<file path="src/rtl/booth_radix4_multiplier.sv">
// Sequential signed radix-4 Booth multiplier: one 3-bit Booth group per clock,
// accumulated into a WIDTH+2 bit accumulator that shifts right with the multiplier.

module booth_r4_encoder (
    input  logic [2:0] i_bits,
    output logic [2:0] o_sel
);
    // Select codes: 1 = -2A, 2 = -A, 3 = 0, 4 = +A, 5 = +2A
    always_comb begin
        o_sel = 3'd3;
        case (i_bits)
            3'b000, 3'b111: o_sel = 3'd3;
            3'b001, 3'b010: o_sel = 3'd4;
            3'b011:         o_sel = 3'd5;
            3'b100:         o_sel = 3'd1;
            3'b101, 3'b110: o_sel = 3'd2;
            default:        o_sel = 3'd3;
        endcase
    end
endmodule

// state | meaning
// IDLE  | waiting for an accepted start
// EXEC  | one Booth group retired per clock, busy high
// DONE  | single cycle with op_done high; a start here begins the next product
module booth_radix4_multiplier #(
    parameter int WIDTH = 32
) (
    input  logic                   clk,
    input  logic                   reset_n,
    input  logic                   op_start,
    input  logic                   op_clear,
    input  logic [WIDTH-1:0]       multiplicand,
    input  logic [WIDTH-1:0]       multiplier,
    output logic                   busy,
    output logic                   op_done,
    output logic [2*WIDTH-1:0]     result
);
    localparam int AW    = WIDTH + 2;
    localparam int CNT_W = $clog2(WIDTH / 2) + 1;
    localparam logic [CNT_W-1:0] CNT_LAST = CNT_W'(WIDTH / 2 - 1);

    localparam logic [1:0] S_IDLE = 2'd0;
    localparam logic [1:0] S_EXEC = 2'd1;
    localparam logic [1:0] S_DONE = 2'd2;

    logic [1:0]              r_state;
    logic signed [AW-1:0]    r_acc;
    logic [WIDTH:0]          r_mq;
    logic signed [AW-1:0]    r_a;
    logic [CNT_W-1:0]        r_cnt;
    logic                    r_done;
    logic [2*WIDTH-1:0]      r_result;

    logic [2:0]              w_sel;
    logic signed [AW-1:0]    w_pp;
    logic signed [AW-1:0]    w_sum;
    logic signed [AW+WIDTH:0] w_shift;
    logic                    w_last;

    booth_r4_encoder u_enc (
        .i_bits (r_mq[2:0]),
        .o_sel  (w_sel)
    );

    // 2A is formed inside the AW-bit domain; the two extra bits keep -2^(WIDTH-1) exact.
    always_comb begin
        w_pp = '0;
        case (w_sel)
            3'd1:    w_pp = -(r_a <<< 1);
            3'd2:    w_pp = -r_a;
            3'd4:    w_pp = r_a;
            3'd5:    w_pp = r_a <<< 1;
            default: w_pp = '0;
        endcase
    end

    assign w_sum   = r_acc + w_pp;
    assign w_shift = $signed({w_sum, r_mq}) >>> 2;
    assign w_last  = (r_cnt == CNT_LAST);

    always_ff @(posedge clk or negedge reset_n) begin
        if (!reset_n) begin
            r_state  <= S_IDLE;
            r_acc    <= '0;
            r_mq     <= '0;
            r_a      <= '0;
            r_cnt    <= '0;
            r_done   <= 1'b0;
            r_result <= '0;
        end else if (op_clear) begin
            r_state  <= S_IDLE;
            r_acc    <= '0;
            r_mq     <= '0;
            r_a      <= '0;
            r_cnt    <= '0;
            r_done   <= 1'b0;
            r_result <= '0;
        end else begin
            r_done <= 1'b0;
            case (r_state)
                S_IDLE, S_DONE: begin
                    if (op_start) begin
                        r_a     <= {{2{multiplicand[WIDTH-1]}}, multiplicand};
                        r_acc   <= '0;
                        r_mq    <= {multiplier, 1'b0};
                        r_cnt   <= '0;
                        r_state <= S_EXEC;
                    end else begin
                        r_state <= S_IDLE;
                    end
                end
                S_EXEC: begin
                    r_acc <= w_shift[AW+WIDTH:WIDTH+1];
                    r_mq  <= w_shift[WIDTH:0];
                    r_cnt <= r_cnt + CNT_W'(1);
                    if (w_last) begin
                        r_state  <= S_DONE;
                        r_done   <= 1'b1;
                        r_result <= w_shift[2*WIDTH:1];
                    end
                end
                default: r_state <= S_IDLE;
            endcase
        end
    end

    assign busy    = (r_state == S_EXEC);
    assign op_done = r_done;
    assign result  = r_result;
endmodule

</file>
<file path="config.mk">
export PLATFORM = asap7
export DESIGN_NAME = booth_radix4_multiplier
export DESIGN_NICKNAME = d
export VERILOG_FILES = /design/src/rtl/booth_radix4_multiplier.sv
export SDC_FILE = /design/constraint.sdc
export NUM_CORES = 1
export LEC_CHECK = 0
export BUFFER_PORTS_ARGS = -buffer_cell BUFx2_ASAP7_75t_R
export CORE_MARGIN = 1
export CORE_UTILIZATION = 50
export CORNER = BC
export CTS_BUF_LIST = BUFx16f_ASAP7_75t_R
export DETAILED_ROUTE_END_ITERATION = 8
export GPL_TIMING_DRIVEN = 0
export PLACE_DENSITY_LB_ADDON = 0.3
export SYNTH_ARGS = -nofsm -noshare
export SYNTH_HDL_FRONTEND = slang
export SYNTH_SLANG_ARGS = --single-unit
</file>
<file path="constraint.sdc">
# times in ps, capacitances in fF
create_clock -name clk -period 440 [get_ports clk]
set_input_delay 132 -clock clk [delete_from_list [all_inputs] [get_ports clk]]
set_output_delay 132 -clock clk [all_outputs]
set_load 1 [all_outputs]
</file>
== After elaboration in Yosys (flattened, before gate mapping) ==
Memories as Yosys holds them, arrays and structs flattened.
Cells that the tools add are included.
Storage, ports and cells
  bits in registers: 173
  ROM bits: 24
  memories: 1
  input port bits: 68
Cells by class
  $add $sub $neg: 4
  equal/unequal tests: 9
  reductions and logical operators: 10
  mux-type cells: 23
Memories
  (no name shown): words 8, bits a word 3, read ports 1, clocked after Yosys merged registers in 0, wr ports 0, line 11  | case (i_bits)
Operators by type and width (number)
  $mux 64: 3
  $mux 34: 5
  $pmux 34 s4: 1
  $neg 34->34: 2
  $pmux 34 s2: 1
  $mux 33: 2
  $pmux 33 s2: 1
  $add 34x34->34: 1
  $mux 5: 2
  $pmux 5 s2: 1
  $reduce_bool 2->1: 4
  $eq 3x3->1 const B: 2
  $reduce_and 2->1: 3
  $add 5x1->5 const B: 1
  $eq 5x4->1 const B: 1
  $mux 1: 4
  $mux 2: 2
  $pmux 2 s2: 1
  $eq 3x1->1 const B: 1
  $eq 3x2->1 const B: 1
  $ne 3x2->1 const B: 1
  $ne 3x3->1 const B: 1
  $reduce_bool 3->1: 1
  $eq 2x1->1 const B: 1
  3 further kinds: 3

== Longest topological paths before layout ==
Gate-level depths: netlist (run 1).
An unclocked memory read counts as a cell.
  depth in word-level cells: 7
  mapped depth: 15
  gate-level depth less buffers: 13

== Cells and area by module ==
Synthesis (run 1) repeated with hierarchy kept, for this count alone.
Second synthesis, totals
  cells, all modules: 1322
  area, all modules: 185.501 sq um
By module, submodules not included
  booth_radix4_multiplier: times used 1, area an instance 184.933 sq um, cells each 1318
  booth_r4_encoder: times used 1, area an instance 0.569 sq um, cells each 4

== Worst setup path before layout (run 1) ==
No wires, ideal clock.
  kind: register to register
  start: register r_a[8]
  end: register r_acc[30]
  clock period less this slack: 382.7 ps
  arrival: 367.0 ps
  required time: 424.2 ps
  slack: 57.3 ps
  setup time: 15.8 ps
  stages on the path, launching flop included: 15
  path through: DFFASRHQNx1 > BUFx4f > AND5x2 > AND3x2 > BUFx6f > AND3x4 > AND3x2 > XNOR2x1 > OA222x2 > XNOR2x2 > OR4x1 > NAND3x1 > AOI221x1 > XNOR2x1 > OAI22x1
On the way
  longest elaborated chain between the ends: 5
  elaborated cells between the ends (all ways): 6
  those cells by class: 3 x add/sub; 3 x mux
RTL lines
  from (decl): line 50  | logic signed [AW-1:0] r_a;
  from (signal assigned): line 104  | r_a <= {{2{multiplicand[WIDTH-1]}}, multiplicand};
  $neg 34->34 (on tied branches): line 71, 70
  $pmux 34 s4 *: line 69  | case (w_sel)
  $add 34x34->34 *: line 78  | assign w_sum = r_acc + w_pp;
  $pmux 34 s2 *: line 101  | case (r_state)
  $mux 34 *: line 91  | end else if (op_clear) begin
  to (signal assigned): line 114  | r_acc <= w_shift[AW+WIDTH:WIDTH+1];
  to (decl): line 48  | logic signed [AW-1:0] r_acc;
Every way passes the cells marked *; elsewhere a longest branch is shown, timed or not.
A chain may end at the register's enable or synchronous reset.

== Worst setup path in the final report (run 1) ==
  start: register r_a[7]
  end: register r_acc[30]
Same word-level chain as after synthesis.

==> results of run 1 <==
## critical path: cells and delay by family (launching register included)
kind | cells | cell delay [ps]
flops | 1 | 58
xor+xnor | 3 | 79
buf+inv | 1 | 19
compound gates | 3 | 64
simple gates | 6 | 175
## final timing paths
| check | from | end | cells after the start |
|---|---|---|---|
| worst max-delay path | r_a[7]$_DFFE_PN0P_ | r_acc[30]$_DFFE_PN0P_ | 13 |
| min in group asynchronous | reset_n | r_a[6]$_DFFE_PN0P_ | 1 |
| worst max register to register | r_a[7]$_DFFE_PN0P_ | r_acc[30]$_DFFE_PN0P_ | 13 |
| worst min-delay path | result[45]$_DFFE_PN0P_ | result[45]$_DFFE_PN0P_ | 1 |
| worst min register to register | result[45]$_DFFE_PN0P_ | result[45]$_DFFE_PN0P_ | 1 |
| max in group asynchronous | reset_n | r_acc[19]$_DFFE_PN0P_ | 2 |
## registers in the layout (all words and copies together), names as in the netlist
name,count
r_cnt,5
result,64
r_state,2
r_a,32
op_done,1
r_mq,33
r_acc,32
## final cells by class
class,instances,area (sq um),share of cell area
multi-input cells,849,100.5,0.4835
flip-flops and latches,169,64.06,0.3081
repair buffers,135,10.37,0.04986
tie cells,169,7.392,0.03555
plain buffers,85,6.751,0.03247
inverters,150,6.561,0.03155
clock buffers,17,5.453,0.02623
well taps,138,4.024,0.01935
clock inverters,15,2.785,0.01339
## per-stage QoR
step	cell area, sq um	power (mW)	utilization
2_1_floorplan	185.3	0.9609	-
3_3_place_gp	199.0	1.052	0.5685
3_5_place_dp	199.7	1.058	0.5704
4_1_cts	207.9	1.731	0.5939
5_1_grt	207.9	1.778	0.5939
6_report	207.9	1.732	0.5939
## synthesized netlist by cell type (10+ instances only)
cell	instances	area [sq um]
XNOR2x2	57	9.142
AND3x1	36	3.149
AOI21x1	34	3.966
AO22x1	52	6.823
AOI221x1	10	2.041
AND2x2	44	3.849
AND4x1	20	2.041
BUFx2	69	5.030
AO21x1	94	8.223
AO32x1	30	3.499
OA21x2	48	4.899
DFFASRHQNx1	169	64.06
XOR2x2	15	2.406
OR2x2	30	2.624
INVx1	150	6.561
NAND2x1	36	3.149
NOR2x1	30	2.624
OAI21x1	28	3.266
OA211x2	22	2.566
OR3x1	42	3.674
NAND3x1	11	1.764
BUFx3	10	0.8748
OAI22x1	80	11.66
XNOR2x1	12	2.100
OR4x1	28	2.858
MAJx2	22	2.887
## metal layers
layer	vias to the layer above	GRT usage
M7	-	0
M6	0	0
M5	0	0.02364
M4	114	0.02358
M3	962	0.2399
M2	7755	0.2920
M1	4994	-
## power groups by stage
stage / registers, mW / logic (mW) / clock network [mW]
4_1_cts: 0.437 / 0.615 / 0.678
3_5_place_dp: 0.444 / 0.614 / 0
5_1_grt: 0.439 / 0.643 / 0.696
6_report: 0.438 / 0.620 / 0.675
3_3_place_gp: 0.445 / 0.607 / 0
2_1_floorplan: 0.438 / 0.523 / 0
## cell families (layout without fill, tap and decap cells)
group           count (synthesis)  in the layout  share of synthesized area
xor+xnor                       84             84                    0.07669
flops                         169            169                     0.3600
other cells                     1            169                  0.0002458
simple gates                  300            300                     0.1617
fa+ha+maj                      23             23                    0.01737
compound gates                442            442                     0.3091
buf+inv                       235            402                    0.07481
==> out/metrics.cfg, run 1 <==
[status]
run_status = finished clean

[synth]
ys_seq_elements = 169
synth_cells = 1254
dominantRegCellSynth = DFFASRHQNx1
syn_area_sq_um = 177.9
syn_avg_cell_area_sq_um = 0.1419
synth_warnings = 1
ys_seq_area_frac = 0.3600
async_flop_share = 1.000
synthDistinctLibCells = 47

[placement]
io_buffer_count = 133
globalplace.congestion = 0.6098
dp_slack_ps = 27.20
dp_cells = 1695
dp_hpwl_um = 3337

[cts]
h-tree-depth = 4
clock-sinks = 169
cts_buffer_depth = 2
numCtsBuffers = 17
clk_latency_ps = 49
cts_resized = 0
clkSlewWorstSetupHoldPaths_ps = 13
postCtsSetupBuffers = 0
root_buffer = BUFx16f
cts_tree = built
hold_buffers = 0

[pwr]
clock_power_share = 0.389
leakagePower_nw = 111.7
p_int_mw = 1.041
switching_power_mw = 0.6912
ir_worst_vdd_v = 0.005334
p_comb_frac = 0.358
seqPwrFrac = 0.253
swShare = 0.3990
p_per_area_nw_per_um2 = 8332

[floorplanning]
core_area_sq_um = 350.1
fp.dieH_um = 20.87
start_util = 0.5083
die_x_um = 20.87
rows = 69
die_area_sq_um = 435.3
io_pins = 134

[finish]
num-nets-final = 1645
n_antenna_cell = 0
final_common_cell = BUFx2
fill_cells = 1881
syn_to_final_growth_pct = 16.85
final_cells = 1727
final_cell_mix = 201 x BUFx2, 169 x DFFASRHQNx1, 169 x TIEHIx1
drive_gt1_frac = 0.3323

[flow_run]
drv_cap = 0

[drt]
vias = 13830
wl_m2_um = 1588
routedWlPerCell_um = 2.481
viasPerCell = 8.005
wl_m3_um = 2103
antenna_left = 0
maxUsedRoutingLayer = M5
drtIter0Drc = 474
route.m4.wl_um = 482
finalWirelength_um = 4284
drc = 0
dr.pass1.iters = 4

[grt]
grt_pass1_wl_um = 6580
grt_max_degree = 79
grt_pass1_vias = 12420
grt.total_usage = 0.1187
grt-ovfl-total = 0

[critical_path]
slowest_stage = DFFASRHQNx1
r2r_slack_ps = 19
crit_required_ps = 473
crit_type = flop to flop
cp_max_fo = 10
start_kind = flop
arrival_ps = 454
path_cells = AND5x2 -> AND3x2 -> BUFx6f -> AND3x4 -> AND3x2 -> XNOR2x1 -> OA222x2 -> XNOR2x2 -> OR4x1 -> NAND3x1 -> AOI221x1 -> XNOR2x1 -> OAI22x1
endpoint_kind = flop
cpPeakStageDelay_ps = 58

[sta]
min_period_over_period = 0.9577
worst_slack_ps = 18.60
hold_viol = 0
worst_slew_pin_slew_ps = 149.9
rsz0062_at_grt = no
slew_headroom = 0.5317
report.final.slew_viol_count = 0
hold_slack_ps = 38.58
fin_tns_setup_ps = 0
fmax_ghz = 2.373
period_needed_ps = 421.4
skew_ps = 5.606
setup_viol = 0

[hold_path]
hold_path_class = flop to flop

No activity file was read; power rests on OpenSTA's default activity.
==> run 2, diff against run 1 <==
SYNTH_HIERARCHICAL = 1   (was default)
SYNTH_MINIMUM_KEEP_SIZE = 0   (was default)
==> out/metrics.cfg, run 2 <==
[sta]
worst_slew_pin_slew_ps = 125.4  ; -24.49 ps
report.final.slew_viol_count = 0  ; unchanged
fmax_ghz = 2.321  ; -2.2%
rsz0062_at_grt = no
period_needed_ps = 430.9  ; +9.522 ps
hold_viol = 0  ; unchanged
worst_slack_ps = 9.077  ; -9.522 ps
skew_ps = 5.605  ; -0.0008400 ps
min_period_over_period = 0.9794  ; +0.02164
slew_headroom = 0.6082  ; +0.07652
setup_viol = 0  ; unchanged

[finish]
final_common_cell = BUFx2
final_area_sq_um = 218.4  ; +5.0%
ff_latch_area_sq_um = 64.06  ; unchanged
multi_input_area_sq_um = 107.6  ; +7.1%
fill_cells = 1956  ; +4.0%
syn_to_final_growth_pct = 17.73
num-nets-final = 1730  ; +5.2%
final_cell_mix = 207 x BUFx2, 169 x DFFASRHQNx1, 169 x TIEHIx1
drive_gt1_frac = 0.3459  ; +0.01359
largest_reg_flops = 64  ; unchanged
n_antenna_cell = 0  ; unchanged
final_cells = 1816  ; +5.2%

[synth]
syn_area_sq_um = 185.5  ; +4.2%
ys_seq_area_frac = 0.3454  ; -0.01466
synthDistinctLibCells = 48  ; +2.1%
synth_most_common_cell = DFFASRHQNx1
yosysTopAreaCellShare = 0.3454  ; -0.01466
yosys.area.top_type = DFFASRHQNx1
async_flop_share = 1.000  ; unchanged
synth_warnings = 33  ; +32
dominantRegCellSynth = DFFASRHQNx1
ys_seq_elements = 169  ; unchanged
syn_avg_cell_area_sq_um = 0.1403  ; -1.1%
synth_cells = 1322  ; +5.4%
yosys-top-cells-count = 169 x DFFASRHQNx1, 155 x INVx1, 94 x AO21x1, 87 x BUFx2, 76 x OAI22x1
synth_area_leaders = DFFASRHQNx1 35%, OAI22x1 6.0%, XNOR2x2 4.8%, AO21x1 4.4%, AO22x1 3.7%

[cts]
clkSlewWorstSetupHoldPaths_ps = 13  ; about the same
numCtsBuffers = 17  ; unchanged
clock-sinks = 169  ; unchanged
hold_buffers = 0  ; unchanged
cts_buffer_depth = 2  ; unchanged
clk_latency_ps = 50  ; about the same
h-tree-depth = 4  ; unchanged
root_buffer = BUFx16f
cts_tree = built

[floorplanning]
start_util = 0.5034  ; -0.004926
fp.dieH_um = 21.26  ; +1.9%
core_area_sq_um = 368.5  ; +5.3%
die_x_um = 21.26  ; +1.9%
die_area_sq_um = 452.0  ; +3.8%
io_pins = 134  ; unchanged
rows = 71  ; +2.9%

[critical_path]
cpPeakStageDelay_ps = 42  ; -16 ps
r2r_slack_ps = 9  ; -10 ps
crit_top_cell = INVx2
endpoint_kind = flop
cp_top_family = compound AO/OA/AOI/OAI gates
path_cells = INVx2 -> NOR2x2 -> XOR2x1 -> INVx2 -> BUFx3 -> AND2x2 -> BUFx6f -> AOI211x1 -> OA31x2 -> XNOR2x2 -> OR2x2 -> OR4x1 -> OA211x2 -> OR3x1 -> AO21x1 -> AO22x1 -> AO32x1
arrival_ps = 474  ; +19 ps
slowest_stage = DFFASRHQNx1
crit_required_ps = 483  ; +10 ps
start_kind = flop
path_buf_inv = 4  ; +3
cp_max_fo = 10  ; unchanged
crit_type = flop to flop

[grt]
grt_pass1_wl_um = 6899  ; +4.8%
grt-ovfl-total = 0  ; unchanged
grt_max_degree = 74  ; -6.3%
grt_pass1_vias = 12980  ; +4.5%
grt.total_usage = 0.1192  ; +0.0004890

[drt]
viasPerCell = 8.079  ; +0.93%
finalWirelength_um = 4505  ; +5.2%
routedWlPerCell_um = 2.481  ; about the same
drtIter0Drc = 329  ; -31%
vias = 14670  ; +6.1%
dr.pass1.iters = 4  ; unchanged
drc = 0  ; unchanged
antenna_left = 0  ; unchanged

[placement]
dp_cells = 1767  ; +4.2%
dp_slack_ps = -21.03  ; -48.23 ps
io_buffer_count = 133  ; unchanged
globalplace.congestion = 0.6354  ; +4.2%
dp_hpwl_um = 3547  ; +6.3%
placed_area_sq_um = 207.4  ; +3.8%

[status]
run_status = finished clean

[pwr]
p_per_area_nw_per_um2 = 10500  ; +26%
leakagePower_nw = 118.8  ; +6.4%
ir_worst_vdd_v = 0.005732  ; +7.5%

[hold_path]
hold_path_class = flop to flop

[flow_run]
drv_cap = 0  ; unchanged

[run 2: power breakdown]
part	total (mW)	leakage, nW	switching (mW)	internal, mW
Combinational	1.14	94.4	0.635	0.504
Clock	0.691	7.06	0.305	0.386
Sequential	0.462	17.3	0.0479	0.414
Total	2.29	119	0.989	1.30
[run 2: per-layer routing]
metal	track usage	part of all wire	routed length, um
M7	0	0	0
M3	0.2320	0.48	2150
M5	0.02557	0.025	114
M6	0	0	0
M4	0.02994	0.12	524
M2	0.2966	0.38	1716
[run 2: final timing paths]
| path | from | endpoint | cells after the start |
|---|---|---|---|
| setup / recovery | r_mq[1]$_DFFE_PN0P_ | r_acc[32]$_DFFE_PN0P_ | 17 |
| hold / removal | result[52]$_DFFE_PN0P_ | result[52]$_DFFE_PN0P_ | 1 |
| setup reg to reg | r_mq[1]$_DFFE_PN0P_ | r_acc[32]$_DFFE_PN0P_ | 17 |
| hold reg to reg | result[52]$_DFFE_PN0P_ | result[52]$_DFFE_PN0P_ | 1 |
| max in group asynchronous | reset_n | r_a[2]$_DFFE_PN0P_ | 2 |
| min in group asynchronous | reset_n | result[13]$_DFFE_PN0P_ | 1 |
[run 2: layout make-up]
cell class | count | share of cell area
well taps | 142 | 0.01896
multi-input cells | 903 | 0.4929
plain buffers | 93 | 0.03438
inverters | 155 | 0.03144
tie cells | 169 | 0.03385
repair buffers | 153 | 0.05468
clock inverters | 15 | 0.01549
flip-flops and latches | 169 | 0.2933
clock buffers | 17 | 0.02497
[run 2: cell families (layout without fill, tap and decap cells)]
| logic type | after synthesis | count (layout) | synth area share |
|---|---|---|---|
| buffers and inverters | 249 | 433 | 0.07530 |
| AO/OA/AOI/OAI | 459 | 459 | 0.3178 |
| flip-flops | 169 | 169 | 0.3454 |
| AND/OR/NAND/NOR | 348 | 348 | 0.1814 |
| other | 1 | 169 | 0.0002358 |
| adder cells (fa/ha/maj) | 24 | 24 | 0.01737 |
| XOR/XNOR | 72 | 72 | 0.06256 |
[run 2: timing repair]
item | in CTS | in global routing
setup buffers | 1 | 17
cloned | 0 | 0
resized for setup | 18 | 13
setup endpoints to repair | 24 | 18
pin swaps | 2 | 9
[run 2: per-stage QoR]
stage / total power [mW] / TNS [ps] / utilization / hold slack (ps)
floorplan: 1.403 / 0 / - / 36.70
global placement: 1.539 / -99.01 / 0.5608 / 37.83
detailed placement: 1.551 / -158.3 / 0.5627 / 38.49
CTS: 2.248 / 0 / 0.5878 / 39.10
global route: 2.354 / 0 / 0.5926 / 39.95
finish: 2.292 / 0 / 0.5926 / 38.78
==> run 3, diff against run 2 <==
clock period = 441 ps   (was 440 ps; I/O delays follow)
==> out/metrics.cfg, run 3 (synthesis results as in run 2) <==
[placement]
globalplace.congestion = 0.6354  ; unchanged
dp_slack_ps = -20.03  ; +1.000 ps
placed_area_sq_um = 207.4  ; unchanged
io_buffer_count = 133  ; unchanged
dp_hpwl_um = 3547  ; unchanged

[critical_path]
crit_type = flop to flop
arrival_ps = 473  ; about the same
crit_required_ps = 483  ; about the same
r2r_slack_ps = 10  ; about the same
startpoint = r_mq[1]$_DFFE_PN0P_
cp_max_fo = 10  ; unchanged
r2r-start = r_mq[1]$_DFFE_PN0P_
start_kind = flop
endpoint_kind = flop
reg2reg_to = r_acc[32]$_DFFE_PN0P_
reg2reg_depth = 16  ; -1

[cts]
numCtsBuffers = 17  ; unchanged
clkSlewWorstSetupHoldPaths_ps = 12  ; about the same
clock-sinks = 169  ; unchanged
hold_buffers = 0  ; unchanged
h-tree-depth = 4  ; unchanged
clk_latency_ps = 50  ; about the same
cts_tree = built
root_buffer = BUFx16f
cts_buffer_depth = 2  ; unchanged

[grt]
grt_max_degree = 74  ; unchanged
grt_pass1_wl_um = 6902  ; about the same
grt.total_usage = 0.1192  ; about the same
grt_pass1_vias = 12990  ; +0.092%
grt-ovfl-total = 0  ; unchanged

[finish]
utilization = 0.5921  ; about the same
drive_gt1_frac = 0.3457  ; about the same
final_cell_mix = 207 x BUFx2, 169 x DFFASRHQNx1, 169 x TIEHIx1
largest_reg_flops = 64  ; unchanged
fill_cells = 1959  ; +0.15%
final_area_sq_um = 218.2  ; about the same
syn_to_final_growth_pct = 17.63  ; about the same
final_common_cell = BUFx2
n_antenna_cell = 0  ; unchanged
num-nets-final = 1728  ; -0.12%

[hold_path]
min_from = result[52]$_DFFE_PN0P_
min_to = result[52]$_DFFE_PN0P_
whs_path_depth = 1  ; unchanged
hold_path_class = flop to flop

[floorplanning]
fp.dieH_um = 21.26  ; unchanged
rows = 71  ; unchanged
die_area_sq_um = 452.0  ; unchanged
die_x_um = 21.26  ; unchanged
io_pins = 134  ; unchanged
start_util = 0.5034  ; unchanged
core_area_sq_um = 368.5  ; unchanged

[pwr]
p_per_area_nw_per_um2 = 10470  ; -0.22%
p_total_mw = 2.285  ; -0.30%
leakagePower_nw = 118.6  ; -0.22%
ir_worst_vdd_v = 0.005707  ; -0.43%

[drt]
drc = 0  ; unchanged
finalWirelength_um = 4508  ; about the same
routedWlPerCell_um = 2.485  ; +0.18%
dr.pass1.iters = 4  ; unchanged
vias = 14630  ; -0.29%
viasPerCell = 8.065  ; -0.18%
antenna_left = 0  ; unchanged
drtIter0Drc = 361  ; +9.7%

[sta]
worst_slew_pin_slew_ps = 140.7  ; +15.31 ps
hold_viol = 0  ; unchanged
period_needed_ps = 430.8  ; -0.1247 ps
skew_ps = 5.355  ; -0.2499 ps
rsz0062_at_grt = no
report.final.slew_viol_count = 0  ; unchanged
setup_viol = 0  ; unchanged
fmax_ghz = 2.321  ; about the same
hold_slack_ps = 38.78  ; +0.001000 ps
worst_slack_ps = 10.20  ; +1.125 ps
slew_headroom = 0.5604  ; -0.04785
min_period_over_period = 0.9769  ; -0.002504

[status]
run_status = finished clean

[flow_run]
drv_cap = 0  ; unchanged

[run 3: report_power, final]
group / internal (mW) / leakage, nW / switching, mW / total (mW)
Sequential: 0.413 / 17.3 / 0.0479 / 0.461
Combinational: 0.502 / 94.2 / 0.633 / 1.14
Clock: 0.385 / 7.06 / 0.304 / 0.689
Total: 1.30 / 119 / 0.986 / 2.29
[run 3: layer usage]
layer / global-route usage / vias up / routed length (um)
M5: 0.02521 / 2 / 108
M2: 0.2966 / 8058 / 1716
M6: 0 / 0 / 0
M7: 0 / - / 0
M4: 0.03003 / 148 / 527
M3: 0.2325 / 1116 / 2155
M1: - / 5306 / -
[run 3: timing repair]
item,CTS,global route
setup buffers,1,15
resized for setup,14,17
pin swaps,2,8
cloned,0,0
setup endpoints to repair,23,17
[run 3: through the flow]
stage	setup TNS, ps	cells
floorplan	0	1490
global placement	-87.39	1765
detailed placement	-144.3	1767
CTS	-0.4824	1799
global route	0	1814
finish	0	1814
[run 3: critical path: stages (launching register included)]
cell	delay [ps]
DFFASRHQNx1	42
INVx2	13
XNOR2x2	33
INVx2	18
AND3x1	21
BUFx2	25
BUFx3	27
AND4x1	28
NOR3x1	19
AO21x1	28
NAND2x1	20
AND4x1	30
AOI211x1	18
OA211x2	29
AO21x1	17
AO22x1	22
AO32x1	24
[run 3: how the worst max path moves through the flow]
stage                                        end  slack, ps  depth (start not counted)
after CTS                  r_acc[24]$_DFFE_PN0P_       -0.5                         18
after detailed placement  result[56]$_DFFE_PN0P_        -20                         18
final                      r_acc[32]$_DFFE_PN0P_         10                         16
after floorplan           result[56]$_DFFE_PN0P_         23                         18
after global routing       r_acc[32]$_DFFE_PN0P_        0.1                         16
after global placement    result[56]$_DFFE_PN0P_        -15                         18
[run 3: final cells by class]
type / instances / area [sq um] / area share
buffer: 93 / 7.480 / 0.03428
clock buffer: 17 / 5.453 / 0.02499
sequential: 169 / 64.06 / 0.2936
timing repair buffer: 151 / 11.77 / 0.05392
clock inverter: 15 / 3.383 / 0.01550
multi-input combinational: 903 / 107.7 / 0.4934
tap: 142 / 4.141 / 0.01898
inverter: 155 / 6.867 / 0.03147
tie: 169 / 7.392 / 0.03388
